File: src/rtl/speed_select_pkg.sv
`default_nettype none
// ============================================================================
// Module      : speed_select_pkg
// Description : Shared constants and types for the speed_select block and the
//               clock-divider stage that consumes its divisor. DIV_W is the
//               common divisor width on both sides of that interface.
// Revision    : 1.0 - initial release
// ============================================================================
package speed_select_pkg;

    localparam int DIV_W            = 28;

    // Board defaults: 50 MHz clock, 10 ms debounce, 0.5 s initial period.
    localparam int DEBOUNCE_DEF     = 500_000;
    localparam int DINIT_DEF        = 25_000_000;
    localparam int DSTEP_DEF        = 2_500_000;
    localparam int DMIN_DEF         = 2_500_000;
    localparam int DMAX_DEF         = 100_000_000;

    typedef logic [DIV_W-1:0] div_t;

    // Direction of a divisor update in a given cycle.
    typedef enum logic [1:0] {
        STEP_HOLD   = 2'd0,
        STEP_FASTER = 2'd1,
        STEP_SLOWER = 2'd2
    } step_e;

    // Two simultaneous presses cancel each other out.
    function automatic step_e step_decode(input logic faster, input logic slower);
        step_e step;
        case ({faster, slower})
            2'b10:   step = STEP_FASTER;
            2'b01:   step = STEP_SLOWER;
            default: step = STEP_HOLD;
        endcase
        return step;
    endfunction

endpackage : speed_select_pkg
`default_nettype wire

File: src/rtl/speed_select_if.sv
`default_nettype none
// ============================================================================
// Module      : speed_select_if
// Description : Groups the push-button inputs and the divisor outputs of
//               speed_select.
//               master : the speed_select block (keys in, divisor out)
//               slave  : the environment (keys out, divisor in)
//               key_faster / key_slower : raw active-low buttons
//               dnew                    : registered divisor, DIV_W bits
//               at_min / at_max         : divisor sits on a limit
//               changed                 : one-cycle pulse on a new dnew
// Revision    : 1.0 - initial release
// ============================================================================
interface speed_select_if;
    import speed_select_pkg::*;

    logic key_faster;
    logic key_slower;
    div_t dnew;
    logic at_min;
    logic at_max;
    logic changed;

    modport master (
        input  key_faster,
        input  key_slower,
        output dnew,
        output at_min,
        output at_max,
        output changed
    );

    modport slave (
        output key_faster,
        output key_slower,
        input  dnew,
        input  at_min,
        input  at_max,
        input  changed
    );

endinterface : speed_select_if
`default_nettype wire

File: src/rtl/speed_select_key_debounce.sv
`default_nettype none
// ============================================================================
// Module      : key_debounce
// Description : Synchronises one raw active-low push-button, debounces it and
//               emits a registered single-cycle pulse on each accepted press.
//               clk, rst : system clock, synchronous active-high reset
//               i_key_n  : raw button, asynchronous, 0 = pressed
//               o_press  : one-cycle press event
// Revision    : 1.0 - initial release
// ============================================================================
module key_debounce #(
    parameter int DEBOUNCE_CYCLES = 500_000
) (
    input  logic clk,
    input  logic rst,
    input  logic i_key_n,
    output logic o_press
);

    // +1 keeps the width at least one bit when DEBOUNCE_CYCLES is 1.
    localparam int                 c_CNT_W    = $clog2(DEBOUNCE_CYCLES + 1);
    localparam logic [c_CNT_W-1:0] c_CNT_LAST = c_CNT_W'(DEBOUNCE_CYCLES - 1);

    logic               r_meta;
    logic               r_sync;
    logic [1:0]         r_vld;
    logic               r_armed;
    logic [c_CNT_W-1:0] r_cnt;
    logic               r_deb;
    logic               r_deb_q;
    logic               r_press;

    always_ff @(posedge clk) begin
        if (rst) begin
            r_meta  <= 1'b1;
            r_sync  <= 1'b1;
            r_vld   <= 2'b00;
            r_armed <= 1'b0;
            r_cnt   <= '0;
            r_deb   <= 1'b1;
            r_deb_q <= 1'b1;
            r_press <= 1'b0;
        end else begin
            r_meta <= i_key_n;
            r_sync <= r_meta;

            // r_vld[1] marks the point where r_sync reflects the real key
            // rather than its reset value. The key only arms once it has
            // been seen released, so a button held through reset cannot
            // produce a press until it is let go and pressed again.
            r_vld <= {r_vld[0], 1'b1};
            if (r_vld[1] && r_sync) begin
                r_armed <= 1'b1;
            end

            if (r_sync == r_deb) begin
                r_cnt <= '0;
            end else if (r_cnt == c_CNT_LAST) begin
                r_deb <= r_sync;
                r_cnt <= '0;
            end else begin
                r_cnt <= r_cnt + c_CNT_W'(1);
            end

            // Falling edge of the accepted level only; release is ignored.
            r_deb_q <= r_deb;
            r_press <= r_armed & r_deb_q & ~r_deb;
        end
    end

    assign o_press = r_press;

endmodule : key_debounce
`default_nettype wire

File: src/rtl/speed_select.sv
`default_nettype none
// ============================================================================
// Module      : speed_select
// Description : Produces the divisor dnew for the taillight clock divider.
//               Debounced "faster"/"slower" button presses step the divisor
//               down/up by DSTEP, saturating at DMIN/DMAX.
//               clk, rst : system clock, synchronous active-high reset
//               bus      : speed_select_if.master (keys in; dnew, at_min,
//                          at_max, changed out - all outputs registered)
// Revision    : 1.0 - initial release
// ============================================================================
module speed_select
    import speed_select_pkg::*;
#(
    parameter int DEBOUNCE_CYCLES = DEBOUNCE_DEF,
    parameter int DINIT           = DINIT_DEF,
    parameter int DSTEP           = DSTEP_DEF,
    parameter int DMIN            = DMIN_DEF,
    parameter int DMAX            = DMAX_DEF
) (
    input  logic             clk,
    input  logic             rst,
    speed_select_if.master   bus
);

    // Limits carried one bit wider than the divisor so that DMIN+DSTEP and
    // dnew+DSTEP can never wrap.
    localparam logic [DIV_W:0] c_INIT     = (DIV_W + 1)'(DINIT);
    localparam logic [DIV_W:0] c_STEP     = (DIV_W + 1)'(DSTEP);
    localparam logic [DIV_W:0] c_MIN      = (DIV_W + 1)'(DMIN);
    localparam logic [DIV_W:0] c_MAX      = (DIV_W + 1)'(DMAX);
    localparam logic [DIV_W:0] c_MIN_STEP = c_MIN + c_STEP;

    logic           w_press_faster;
    logic           w_press_slower;
    step_e          w_step;
    logic [DIV_W:0] w_dnew_wide;
    div_t           w_dnew_next;

    div_t           r_dnew;
    logic           r_changed;
    logic           r_at_min;
    logic           r_at_max;

    key_debounce #(
        .DEBOUNCE_CYCLES (DEBOUNCE_CYCLES)
    ) u_key_faster (
        .clk     (clk),
        .rst     (rst),
        .i_key_n (bus.key_faster),
        .o_press (w_press_faster)
    );

    key_debounce #(
        .DEBOUNCE_CYCLES (DEBOUNCE_CYCLES)
    ) u_key_slower (
        .clk     (clk),
        .rst     (rst),
        .i_key_n (bus.key_slower),
        .o_press (w_press_slower)
    );

    assign w_step      = step_decode(w_press_faster, w_press_slower);
    assign w_dnew_wide = {1'b0, r_dnew};

    // dnew >= DMAX-DSTEP is evaluated as dnew+DSTEP >= DMAX so that a step
    // larger than DMAX cannot underflow the threshold.
    always_comb begin
        w_dnew_next = r_dnew;
        case (w_step)
            STEP_FASTER: begin
                if (w_dnew_wide <= c_MIN_STEP) begin
                    w_dnew_next = c_MIN[DIV_W-1:0];
                end else begin
                    w_dnew_next = r_dnew - c_STEP[DIV_W-1:0];
                end
            end
            STEP_SLOWER: begin
                if ((w_dnew_wide + c_STEP) >= c_MAX) begin
                    w_dnew_next = c_MAX[DIV_W-1:0];
                end else begin
                    w_dnew_next = r_dnew + c_STEP[DIV_W-1:0];
                end
            end
            default: w_dnew_next = r_dnew;
        endcase
    end

    always_ff @(posedge clk) begin
        if (rst) begin
            r_dnew    <= c_INIT[DIV_W-1:0];
            r_changed <= 1'b0;
            r_at_min  <= (c_INIT == c_MIN);
            r_at_max  <= (c_INIT == c_MAX);
        end else begin
            r_dnew    <= w_dnew_next;
            // A press while already on a limit yields no pulse.
            r_changed <= (w_dnew_next != r_dnew);
            r_at_min  <= (w_dnew_next == c_MIN[DIV_W-1:0]);
            r_at_max  <= (w_dnew_next == c_MAX[DIV_W-1:0]);
        end
    end

    assign bus.dnew    = r_dnew;
    assign bus.changed = r_changed;
    assign bus.at_min  = r_at_min;
    assign bus.at_max  = r_at_max;

endmodule : speed_select
`default_nettype wire

File: src/flat_wrapper.sv
// flat-port wrapper written by rule: the top's interface ports become plain ports
module speed_select_flat import speed_select_pkg::*;
#(
    parameter int DEBOUNCE_CYCLES = DEBOUNCE_DEF,
    parameter int DINIT           = DINIT_DEF,
    parameter int DSTEP           = DSTEP_DEF,
    parameter int DMIN            = DMIN_DEF,
    parameter int DMAX            = DMAX_DEF
)
  (clk, rst, bus_key_faster, bus_key_slower, bus_dnew, bus_at_min, bus_at_max, bus_changed);
  speed_select_if bus_i ();
  input  logic clk;
  input  logic rst;
  input wire logic [$bits(bus_i.key_faster)-1:0] bus_key_faster;
  input wire logic [$bits(bus_i.key_slower)-1:0] bus_key_slower;
  output wire logic [$bits(bus_i.dnew)-1:0] bus_dnew;
  output wire logic [$bits(bus_i.at_min)-1:0] bus_at_min;
  output wire logic [$bits(bus_i.at_max)-1:0] bus_at_max;
  output wire logic [$bits(bus_i.changed)-1:0] bus_changed;
  assign bus_i.key_faster = bus_key_faster;
  assign bus_i.key_slower = bus_key_slower;
  assign bus_dnew = bus_i.dnew;
  assign bus_at_min = bus_i.at_min;
  assign bus_at_max = bus_i.at_max;
  assign bus_changed = bus_i.changed;
  speed_select #(.DEBOUNCE_CYCLES(DEBOUNCE_CYCLES), .DINIT(DINIT), .DSTEP(DSTEP), .DMIN(DMIN), .DMAX(DMAX)) u_core (.clk(clk), .rst(rst), .bus(bus_i));
endmodule
File: config.mk
export PLATFORM = ihp-sg13g2
export DESIGN_NAME = speed_select_flat
export DESIGN_NICKNAME = d
export VERILOG_FILES = /design/src/rtl/speed_select_pkg.sv /design/src/rtl/speed_select_if.sv /design/src/rtl/speed_select_key_debounce.sv /design/src/rtl/speed_select.sv /design/src/flat_wrapper.sv
export SDC_FILE = /design/constraint.sdc
export NUM_CORES = 1
export LEC_CHECK = 0
export ABC_AREA = 1
export BUFFER_PORTS_ARGS = -buffer_cell sg13g2_buf_2
export CAP_MARGIN = 25
export CORE_MARGIN = 20
export CORE_UTILIZATION = 61
export DETAILED_ROUTE_END_ITERATION = 6
export GPL_ROUTABILITY_DRIVEN = 0
export PLACE_DENSITY = 0.82
export SYNTH_ARGS = -nofsm -noshare
export SYNTH_HDL_FRONTEND = slang
export SYNTH_SLANG_ARGS = --single-unit
File: constraint.sdc
create_clock -name clk -period 2.95 [get_ports clk]
set_input_delay 0.1475 -clock clk [delete_from_list [all_inputs] [get_ports clk]]
set_output_delay 0.1475 -clock clk [all_outputs]
set_load 0.03 [all_outputs]
==> flow_metrics.py, run 1 <==
metrics = {
    "timing": {
        "finalSetupViolations": 0,
        "fmax_mhz": 369,
        "period_share": 0.918,
        "worstMarginPinSlew_ns": 0.366,
        "drv_fanout": 1,
        "drv_slew": 0,
        "setup_tns_ns": 0,
        "rsz0062_at_grt": "no",
        "hold_slack_ns": 0.261,
        "slew_headroom": 0.854,
        "fin_skew_ns": 0.00418,
        "finalHoldViolCount": 0,
        "min_period_ns": 2.71,
    },
    "placement": {
        "hpwl_um": 14400,
        "dpl_cell_area_sq_um": 10300,
        "port_buffers": 34,
    },
    "floorplanning": {
        "num_tap_cells": 0,
        "start_util": 0.635,
        "chipWidth_um": 166,
        "core_sq_um": 15200,
        "die-area_sq_um": 27400,
        "die_h_um": 166,
        "num_rows": 32,
        "io_pins": 35,
    },
    "critical_path": {
        "crit_arrival_ns": 2.93,
        "ff2ff_setup_slack_ns": 0.24,
        "cpMaxStageDelayCell": "dfrbpq_1",
        "reg2reg_depth": 27,
        "crit_fanout": 8,
        "worst_path_most_repeated_cell": "nand2_2",
        "r2r_start": "u_core.bus.dnew[9]",
        "path_class": "reg -> reg",
        "worst_path_dominant_cell_family": "simple AND/OR/NAND/NOR gates",
        "required_ns": 3.17,
        "critPathMaxStageDelay_ns": 0.25,
        "start_kind": "flop",
        "r2r_end": "u_core.bus.changed",
        "crit_buf_inv": 2,
        "end_kind": "flop",
    },
    "route": {
        "wl_metal4_um": 1370,
        "vias": 5078,
        "drc": 0,
        "via_per_inst": 5.86,
        "avgRoutedWirePerCell_um": 20.9,
        "ant_nets": 0,
        "dr.pass1.iters": 5,
        "wl_metal3_um": 6970,
        "drt_iter0_drc": 439,
        "drt_wl_total_um": 18100,
        "wl_metal2_um": 9750,
    },
    "synthesis": {
        "synthesis.instances": 722,
        "synth.most_common_cell": "nand2_1",
        "synth.area.top_cells": "dfrbpq_1, nand2_1, nor2_1",
        "yosys.area.top_type_share": 0.423,
        "ys.warnings.count": 1,
        "synth_flop_cell": "dfrbpq_1",
        "synth.distinct_cells": 33,
        "ys_seq_elements": 83,
        "syn_area_sq_um": 9620,
        "yosysSeqAreaShare": 0.423,
        "yosysTopAreaCell": "dfrbpq_1",
        "ys_top_cells_by_count": "nand2_1, nor2_1, dfrbpq_1",
        "avgSynthCellArea_sq_um": 13.3,
    },
    "cells_and_area": {
        "num_antenna_cells": 0,
        "drive_gt1_frac": 0.139,
        "syn_to_final_growth_pct": 12.8,
        "regArea_sq_um": 4070,
        "n_fill_cell": 735,
        "finalNetCount": 859,
        "finalInstanceArea_sq_um": 10900,
        "largest_reg_flops": 28,
        "multi_input_area_sq_um": 4710,
    },
    "clock_network": {
        "htree_levels": 4,
        "cts_tree": "built",
        "numCtsBuffers": 17,
        "cts.sinks": 83,
        "path_clk_slew_ns": 0.04,
        "cts_root_buf": "buf_4",
        "cts_buffer_depth": 2,
        "clock_latency_ns": 0.33,
    },
    "pwr": {
        "p_switching_mw": 0.325,
        "comb_power_share": 0.014,
        "power.density_nw_per_um2": 207,
        "power.leakage_nw": 323,
        "swShare": 0.145,
        "ir_drop_mv": 15.9,
        "seq_power_share": 0.665,
        "pwr-share-clk": 0.322,
        "power.internal_mw": 1.92,
    },
    "status": {
        "violations": "max-fanout violations",
        "status": "finished with violations",
    },
    "worst_hold_path": {
        "hold_depth": 1,
        "hold_end": "u_core.u_key_faster.r_vld[1]",
        "min_path_type": "reg -> reg",
        "hold_start": "u_core.u_key_slower.r_vld[0]",
    },
    "global_routing": {
        "grtUsageTotal": 0.0934,
        "grt_max_degree": 17,
        "grt_pass1_wl_um": 29400,
        "grt_pass1_vias": 4782,
        "grt_antenna_before_repair": 0,
        "gr-total-overflow": 0,
    },
    "flow_run": {
        "cap_viol_max_count": 0,
    },
}
## cells in the final DEF (no fill, tap or decap), types with 12 or more instances in the layout
| cell type | synthesis | final |
|---|---|---|
| nand2_1 | 138 | 138 |
| nor2_1 | 90 | 90 |
| dfrbpq_1 | 83 | 83 |
| tiehi | 1 | 83 |
| inv_1 | 68 | 81 |
| nor3_1 | 53 | 53 |
| nand3_1 | 42 | 42 |
| a21oi_1 | 36 | 36 |
| buf_2 | 9 | 36 |
| nand2_2 | 32 | 32 |
| nand2b_1 | 26 | 26 |
| buf_1 | 9 | 24 |
| o21ai_1 | 21 | 21 |
| xnor2_1 | 19 | 19 |
| nand4_1 | 18 | 18 |
| buf_8 | 1 | 16 |
| nor2b_1 | 12 | 12 |
## how the worst max path moves through the flow
stage                             startpoint                 end  depth (start not counted)
after floorplan           u_core.bus.dnew[6]  u_core.bus.changed                         27
after global placement    u_core.bus.dnew[9]  u_core.bus.changed                         27
after detailed placement  u_core.bus.dnew[9]  u_core.bus.changed                         27
after CTS                 u_core.bus.dnew[9]   u_core.bus.at_min                         24
after global routing      u_core.bus.dnew[9]  u_core.bus.changed                         25
final                     u_core.bus.dnew[9]  u_core.bus.changed                         27
## worst reg2reg max path: cells and delay by family (launching register included)
family / cells / stage delay [ns]
and+or+nand+nor: 25 / 2.10
buffers and inverters: 2 / 0.24
DFF: 1 / 0.25
## what timing repair did
item / CTS / global route
setup endpoints to repair: 0 / 2
endpoints found under the hold margin: 4 / 0
setup buffers: 0 / 0
hold buffers: 3 / 0
resized for setup: 0 / 1
## per-stage QoR
| stage | setup slack (ns) | utilization | power (mW) | instances |
|---|---|---|---|---|
| 2_1_floorplan | 0.763 | - | 1.53 | 804 |
| 3_3_place_gp | 0.437 | 0.682 | 1.53 | 833 |
| 3_5_place_dp | 0.270 | 0.682 | 1.53 | 833 |
| 4_1_cts | 0.250 | 0.716 | 2.26 | 866 |
| 5_1_grt | 0.0192 | 0.716 | 2.31 | 866 |
| 6_report | 0.243 | 0.716 | 2.25 | 866 |
## final cells by class
| type | count | share of cell area |
|---|---|---|
| timing repair buffer | 63 | 0.0507 |
| clock inverter | 13 | 0.00652 |
| clock buffer | 17 | 0.0361 |
| sequential | 83 | 0.375 |
| tie | 83 | 0.0555 |
| multi-input combinational | 528 | 0.434 |
| inverter | 79 | 0.0425 |
## cell families (layout without fill, tap and decap cells)
logic type | Yosys count | count (layout) | synth area share
other | 1 | 83 | 0.000754
flip-flops | 83 | 83 | 0.423
AO/OA/AOI/OAI | 64 | 64 | 0.0637
XOR/XNOR | 20 | 20 | 0.0302
buffers and inverters | 110 | 172 | 0.0869
AND/OR/NAND/NOR | 444 | 444 | 0.396
## routing by layer
layer	global-route usage	part of all wire	up-vias
Metal2	0.265	0.54	2244
Metal3	0.124	0.38	257
Metal5	0	0.0019	-
Metal1	-	-	2573
Metal4	0.00134	0.076	4
## power groups by stage
stage               Sequential (mW)  Clock, mW  Combinational [mW]
floorplan                      1.51          0              0.0207
global placement               1.51          0              0.0257
detailed placement             1.51          0              0.0262
CTS                            1.49      0.738              0.0286
global route                   1.49      0.784              0.0361
finish                         1.49      0.722              0.0311
Note: power is estimated with default switching activity, not from simulation.
==> inputs of run 2 (changes only) <==
--- a/config.mk
+++ b/config.mk
@@ -9,10 +9,10 @@
 export BUFFER_PORTS_ARGS = -buffer_cell sg13g2_buf_2
 export CAP_MARGIN = 25
 export CORE_MARGIN = 20
-export CORE_UTILIZATION = 61
+export CORE_UTILIZATION = 55
 export DETAILED_ROUTE_END_ITERATION = 6
 export GPL_ROUTABILITY_DRIVEN = 0
-export PLACE_DENSITY = 0.82
+export PLACE_DENSITY = 0.78
 export SYNTH_ARGS = -nofsm -noshare
 export SYNTH_HDL_FRONTEND = slang
 export SYNTH_SLANG_ARGS = --single-unit
==> constraint.sdc (replaced) <==
create_clock -name clk -period 2.3 [get_ports clk]
set_input_delay 0.115 -clock clk [delete_from_list [all_inputs] [get_ports clk]]
set_output_delay 0.115 -clock clk [all_outputs]
set_load 0.03 [all_outputs]
==> run 2 against run 1 <==
  * The run still ends with max-fanout violations unresolved
  * Clock power grew 30%
  * Count of clock-buffer cells in the layout is the same
  * Die area grew 8.2%
  * Largest cell class unchanged
==> flow_metrics.py, run 2 (same netlist as run 1, synthesis figures left out) <==
metrics = {
    "cells_and_area": {
        "finalInstanceArea_sq_um": 11700,
        "layout_commonest_cell": "nand2_1",
        "finalNetCount": 930,
        "drive_gt1_frac": 0.202,
        "n_fill_cell": 860,
        "regArea_sq_um": 4070,
        "multi_input_area_sq_um": 4930,
        "most-common-layout-cells": "nand2_1, nor2_1, buf_1, tiehi",
        "num_antenna_cells": 0,
        "syn_to_final_growth_pct": 21.1,
        "largest_reg_flops": 28,
    },
    "status": {
        "status": "finished with violations",
        "violations": "max-fanout violations",
    },
    "critical_path": {
        "start_kind": "flop",
        "crit_arrival_ns": 2.50,
        "r2r_start": "u_core.bus.dnew[5]",
        "path_class": "reg -> reg",
        "end_kind": "flop",
        "critPathMaxStageDelay_ns": 0.21,
        "crit_start": "u_core.bus.dnew[5]",
        "crit_fanout": 5,
        "crit_path_cell_trace": "nand2_2, nand3_1, buf_1, nand2b_1, nor3_1, nand3_1, nand3_1, nand2_1, nand2_1, nand2_2, nand2_2, nand2_2, a21oi_2, buf_2, nand2_2, nand3_1, nand2_1, nand2_1, nand3_1, nor2_1, nand2_1, nor2b_2, nor2b_1",
        "cpMaxStageDelayCell": "dfrbpq_2",
        "required_ns": 2.53,
    },
    "global_routing": {
        "grt_pass1_vias": 4790,
        "grt_pass1_wl_um": 29900,
        "gr-total-overflow": 0,
        "grt_antenna_before_repair": 0,
        "grtUsageTotal": 0.0886,
        "grt_max_degree": 17,
    },
    "timing": {
        "layout_setup_ws_ns": 0.0344,
        "min_period_ns": 2.27,
        "worstMarginPinSlew_ns": 0.314,
        "finalHoldViolCount": 0,
        "finalSetupViolations": 0,
        "fin_skew_ns": 0.00851,
        "rsz0062_at_grt": "yes",
        "drv_fanout": 1,
        "drv_slew": 0,
        "slew_headroom": 0.875,
        "fmax_mhz": 441,
        "period_share": 0.985,
    },
    "clock_network": {
        "htree_levels": 4,
        "path_clk_slew_ns": 0.04,
        "cts_tree": "built",
        "cts.sinks": 83,
        "clock_latency_ns": 0.34,
        "cts_root_buf": "buf_4",
        "cts_buffer_depth": 2,
        "numCtsBuffers": 17,
    },
    "route": {
        "drt_wl_total_um": 20000,
        "drc": 0,
        "drt_iter0_drc": 376,
        "avgRoutedWirePerCell_um": 21.4,
        "vias": 5316,
        "ant_nets": 0,
        "dr.pass1.iters": 4,
        "via_per_inst": 5.67,
    },
    "pwr": {
        "power.leakage_nw": 390,
        "pwr-share-clk": 0.325,
        "swShare": 0.149,
        "ir_drop_mv": 3.20,
        "power.internal_mw": 2.46,
        "p_switching_mw": 0.430,
        "power.density_nw_per_um2": 248,
        "seq_power_share": 0.661,
        "comb_power_share": 0.014,
    },
    "floorplanning": {
        "num_tap_cells": 0,
        "die_h_um": 172,
        "start_util": 0.567,
        "core_sq_um": 17000,
        "io_pins": 35,
        "die-area_sq_um": 29700,
        "num_rows": 34,
        "chipWidth_um": 172,
    },
    "worst_hold_path": {
        "min_path_type": "reg -> reg",
        "hold_start": "u_core.u_key_faster.r_deb_q",
    },
    "placement": {
        "hpwl_um": 15200,
        "dp_slack_ns": 0.0143,
        "port_buffers": 34,
        "dpl_cell_area_sq_um": 10600,
    },
    "flow_run": {
        "cap_viol_max_count": 0,
    },
}
[run 2: path summary, 6_finish.rpt]
check	endpoint	slack, ns	cells past startpoint
setup reg to reg	u_core.bus.changed	0.03	23
hold / removal	u_core.u_key_faster.o_press	0.25	2
setup / recovery	u_core.bus.changed	0.03	23
hold reg to reg	u_core.u_key_faster.o_press	0.25	2
[run 2: power by group through the flow]
stage | sequential [mW] | combinational, mW | clock [mW]
global placement | 1.93 | 0.0339 | 0
finish | 1.91 | 0.0402 | 0.940
global route | 1.91 | 0.0459 | 1.02
floorplan | 1.93 | 0.0266 | 0
detailed placement | 1.93 | 0.0342 | 0
CTS | 1.91 | 0.0373 | 0.960
[run 2: repair_timing]
item / in CTS / in global routing
endpoints found under the hold margin: 4 / 0
setup buffers: 0 / 40
hold buffers: 3 / 0
pin swaps: 0 / 25
setup endpoints to repair: 1 / 10
gates resized for setup: 1 / 63
[run 2: area by class of cell]
| cell class | instances | share of cell area |
|---|---|---|
| timing repair buffer | 134 | 0.0962 |
| tie | 83 | 0.0517 |
| sequential | 83 | 0.349 |
| clock inverter | 13 | 0.00607 |
| clock buffer | 17 | 0.0336 |
| multi-input combinational | 528 | 0.423 |
| inverter | 79 | 0.0399 |
[run 2: stage by stage]
| step | util | setup TNS (ns) | total power [mW] | instances | hold slack (ns) |
|---|---|---|---|---|---|
| finish | 0.687 | 0 | 2.89 | 937 | 0.255 |
| global route | 0.687 | -0.431 | 2.98 | 937 | 0.270 |
| CTS | 0.655 | 0 | 2.91 | 897 | 0.264 |
| detailed placement | 0.624 | 0 | 1.97 | 864 | 0.249 |
| global placement | 0.624 | 0 | 1.97 | 864 | 0.247 |
| floorplan | - | 0 | 1.96 | 804 | 0.212 |
[run 2: worst max-delay path, delay by kind of cell, from the launching register on]
kind | cells | cell delay [ns]
and+or+nand+nor | 20 | 1.51
DFF | 1 | 0.21
buffers and inverters | 2 | 0.27
AOI/OAI and AO/OA | 1 | 0.17
[run 2: metal layers]
layer   GRT usage  up-vias  wire length, um
Metal1          -     2709                -
Metal2      0.249     2332            11000
Metal4   0.000466        4             1590
Metal3      0.120      271             7490
Metal5          0        -                5
==> inputs of run 3 (changes only) <==
--- a/config.mk
+++ b/config.mk
@@ -13,6 +13,7 @@
 export DETAILED_ROUTE_END_ITERATION = 6
 export GPL_ROUTABILITY_DRIVEN = 0
 export PLACE_DENSITY = 0.78
+export SETUP_SLACK_MARGIN = 0.05
 export SYNTH_ARGS = -nofsm -noshare
 export SYNTH_HDL_FRONTEND = slang
 export SYNTH_SLANG_ARGS = --single-unit
==> run 3 against run 2 <==
  * The run still ends with max-fanout violations unresolved
  * Critical path type unchanged
  * Core utilization unchanged
  * Critical endpoint is now u_core.bus.at_max
  * Register-to-register slack about the same
  * Hold slack improved by 0.0014 ns
  * Non-clock buffer count decreased by 2
==> flow_metrics.py, run 3 (same netlist as run 1, synthesis figures left out) <==
metrics = {
    "floorplanning": {
        "num_tap_cells": 0,
        "chipWidth_um": 172,
        "die-area_sq_um": 29700,
        "die_h_um": 172,
        "io_pins": 35,
        "num_rows": 34,
        "start_util": 0.567,
        "core_sq_um": 17000,
    },
    "critical_path": {
        "reg2reg_depth": 23,
        "cpMaxStageDelayCell": "dfrbpq_2",
        "crit_arrival_ns": 2.48,
        "path_class": "reg -> reg",
        "critPathMaxStageDelay_ns": 0.20,
        "cp.depth": 23,
        "worst_path_most_repeated_cell": "nand2_2",
        "end_kind": "flop",
        "r2r_end": "u_core.bus.at_max",
        "worst_path_dominant_cell_family": "simple AND/OR/NAND/NOR gates",
        "crit_path_cell_trace": "nand2_2, nand3_1, nand2_2, nand2_2, nand2_2, nand2_2, nand2_2, nand2_2, nand2b_2, nand2_2, nand3_1, nor2b_2, nor2_2, nand2_2, a21oi_2, buf_2, nand2_2, nand3_1, nand2_2, nand2_1, nor4_2, nand3_1, nor2b_2",
        "ff2ff_setup_slack_ns": 0.03,
        "r2r_start": "u_core.bus.dnew[5]",
        "required_ns": 2.51,
        "start_kind": "flop",
        "crit_fanout": 5,
        "crit_buf_inv": 1,
    },
    "global_routing": {
        "grt_pass1_wl_um": 30000,
        "grtUsageTotal": 0.0888,
        "gr-total-overflow": 0,
        "grt_antenna_before_repair": 0,
        "grt_pass1_vias": 4803,
        "grt_max_degree": 17,
    },
    "timing": {
        "rsz0062_at_grt": "yes",
        "setup_tns_ns": 0,
        "period_share": 0.985,
        "finalHoldViolCount": 0,
        "drv_fanout": 1,
        "fmax_mhz": 441,
        "min_period_ns": 2.27,
        "finalSetupViolations": 0,
        "drv_slew": 0,
        "slew_headroom": 0.878,
        "layout_setup_ws_ns": 0.0342,
        "fin_skew_ns": 0.00929,
        "worstMarginPinSlew_ns": 0.305,
    },
    "cells_and_area": {
        "layout_commonest_cell": "nand2_1",
        "drive_gt1_frac": 0.206,
        "instances_no_fill": 935,
        "syn_to_final_growth_pct": 21.1,
        "most-common-layout-cells": "nand2_1, nor2_1, tiehi, buf_1, dfrbpq_1",
        "finalNetCount": 928,
        "num_antenna_cells": 0,
        "largest_reg_flops": 28,
    },
    "pwr": {
        "pwr-share-clk": 0.325,
        "power.internal_mw": 2.46,
        "swShare": 0.148,
        "ir_drop_mv": 3.40,
        "power.leakage_nw": 390,
        "power.density_nw_per_um2": 248,
        "total_power_mw": 2.89,
        "p_switching_mw": 0.430,
        "seq_power_share": 0.662,
        "comb_power_share": 0.014,
    },
    "status": {
        "violations": "max-fanout violations",
        "status": "finished with violations",
    },
    "clock_network": {
        "cts_root_buf": "buf_4",
        "clock_latency_ns": 0.34,
        "htree_levels": 4,
        "cts_tree": "built",
        "path_clk_slew_ns": 0.04,
        "numCtsBuffers": 17,
        "cts_buffer_depth": 2,
        "cts.sinks": 83,
    },
    "worst_hold_path": {
        "hold_end": "u_core.u_key_faster.o_press",
        "min_path_type": "reg -> reg",
        "hold_depth": 2,
        "hold_start": "u_core.u_key_faster.r_deb_q",
    },
    "placement": {
        "hpwl_um": 15200,
        "dp_slack_ns": 0.0143,
        "port_buffers": 34,
        "dpl.cell_count": 864,
    },
    "flow_run": {
        "cap_viol_max_count": 0,
    },
    "route": {
        "ant_nets": 0,
        "via_per_inst": 5.62,
        "drc": 0,
        "drt_wl_total_um": 19800,
        "dr.pass1.iters": 5,
        "drt_iter0_drc": 387,
        "avgRoutedWirePerCell_um": 21.2,
        "vias": 5256,
    },
}
[run 3: power by group through the flow]
stage / Sequential [mW] / Combinational (mW) / Clock (mW)
after CTS: 1.91 / 0.0373 / 0.960
after global routing: 1.91 / 0.0459 / 1.02
final: 1.91 / 0.0399 / 0.939
after detailed placement: 1.93 / 0.0342 / 0
after global placement: 1.93 / 0.0339 / 0
after floorplan: 1.93 / 0.0266 / 0
[run 3: worst register-to-register path: stages (launching register included)]
cell and delay [ns]:
dfrbpq_2 0.20, nand2_2 0.05, nand3_1 0.13, nand2_2 0.06, nand2_2 0.06, nand2_2 0.05
nand2_2 0.10, nand2_2 0.06, nand2_2 0.07, nand2b_2 0.06, nand2_2 0.07, nand3_1 0.07
nor2b_2 0.13, nor2_2 0.04, nand2_2 0.04, a21oi_2 0.13, buf_2 0.12, nand2_2 0.04
nand3_1 0.15, nand2_2 0.10, nand2_1 0.09, nor4_2 0.12, nand3_1 0.13, nor2b_2 0.06
[run 3: area by class of cell]
cell class	instances	area, sq um
Fill cell	858	5310
Multi-Input combinational cell	528	4940
Sequential cell	83	4070
Timing Repair Buffer	132	1110
Tie cell	83	602
Inverter	79	466
Clock buffer	17	392
Clock inverter	13	70.8
[run 3: how the worst max path moves through the flow]
stage / endpoint / start / slack (ns)
floorplan: u_core.bus.changed / u_core.bus.dnew[6] / 0.11
global placement: u_core.bus.at_max / u_core.bus.dnew[9] / 0.07
detailed placement: u_core.bus.at_max / u_core.bus.dnew[9] / 0.01
CTS: u_core.bus.at_max / u_core.bus.dnew[5] / 0.06
global route: u_core.bus.at_max / u_core.bus.dnew[8] / -0.16
finish: u_core.bus.at_max / u_core.bus.dnew[5] / 0.03
[run 3: what timing repair did]
action,4_1_cts,5_1_grt
hold buffers,3,0
endpoints found under the setup margin,3,10
cloned,0,0
pin swaps,0,25
setup buffers,1,38
gates resized for setup,3,65
hold endpoints to repair,4,0
[run 3: per-stage QoR]
| step | utilization | area, sq um | hold WS (ns) |
|---|---|---|---|
| floorplan | - | 10200 | 0.212 |
| global placement | 0.624 | 10600 | 0.247 |
| detailed placement | 0.624 | 10600 | 0.249 |
| CTS | 0.656 | 11100 | 0.264 |
| global route | 0.687 | 11700 | 0.270 |
| finish | 0.687 | 11700 | 0.256 |
[run 3: metal layers]
metal   vias to the layer above  GRT usage  routed length, um
Metal1                     2710          -                  -
Metal2                     2303      0.250              10900
Metal3                      241      0.120               7390
Metal4                        2   0.000466               1490
Metal5                        -          0                 12
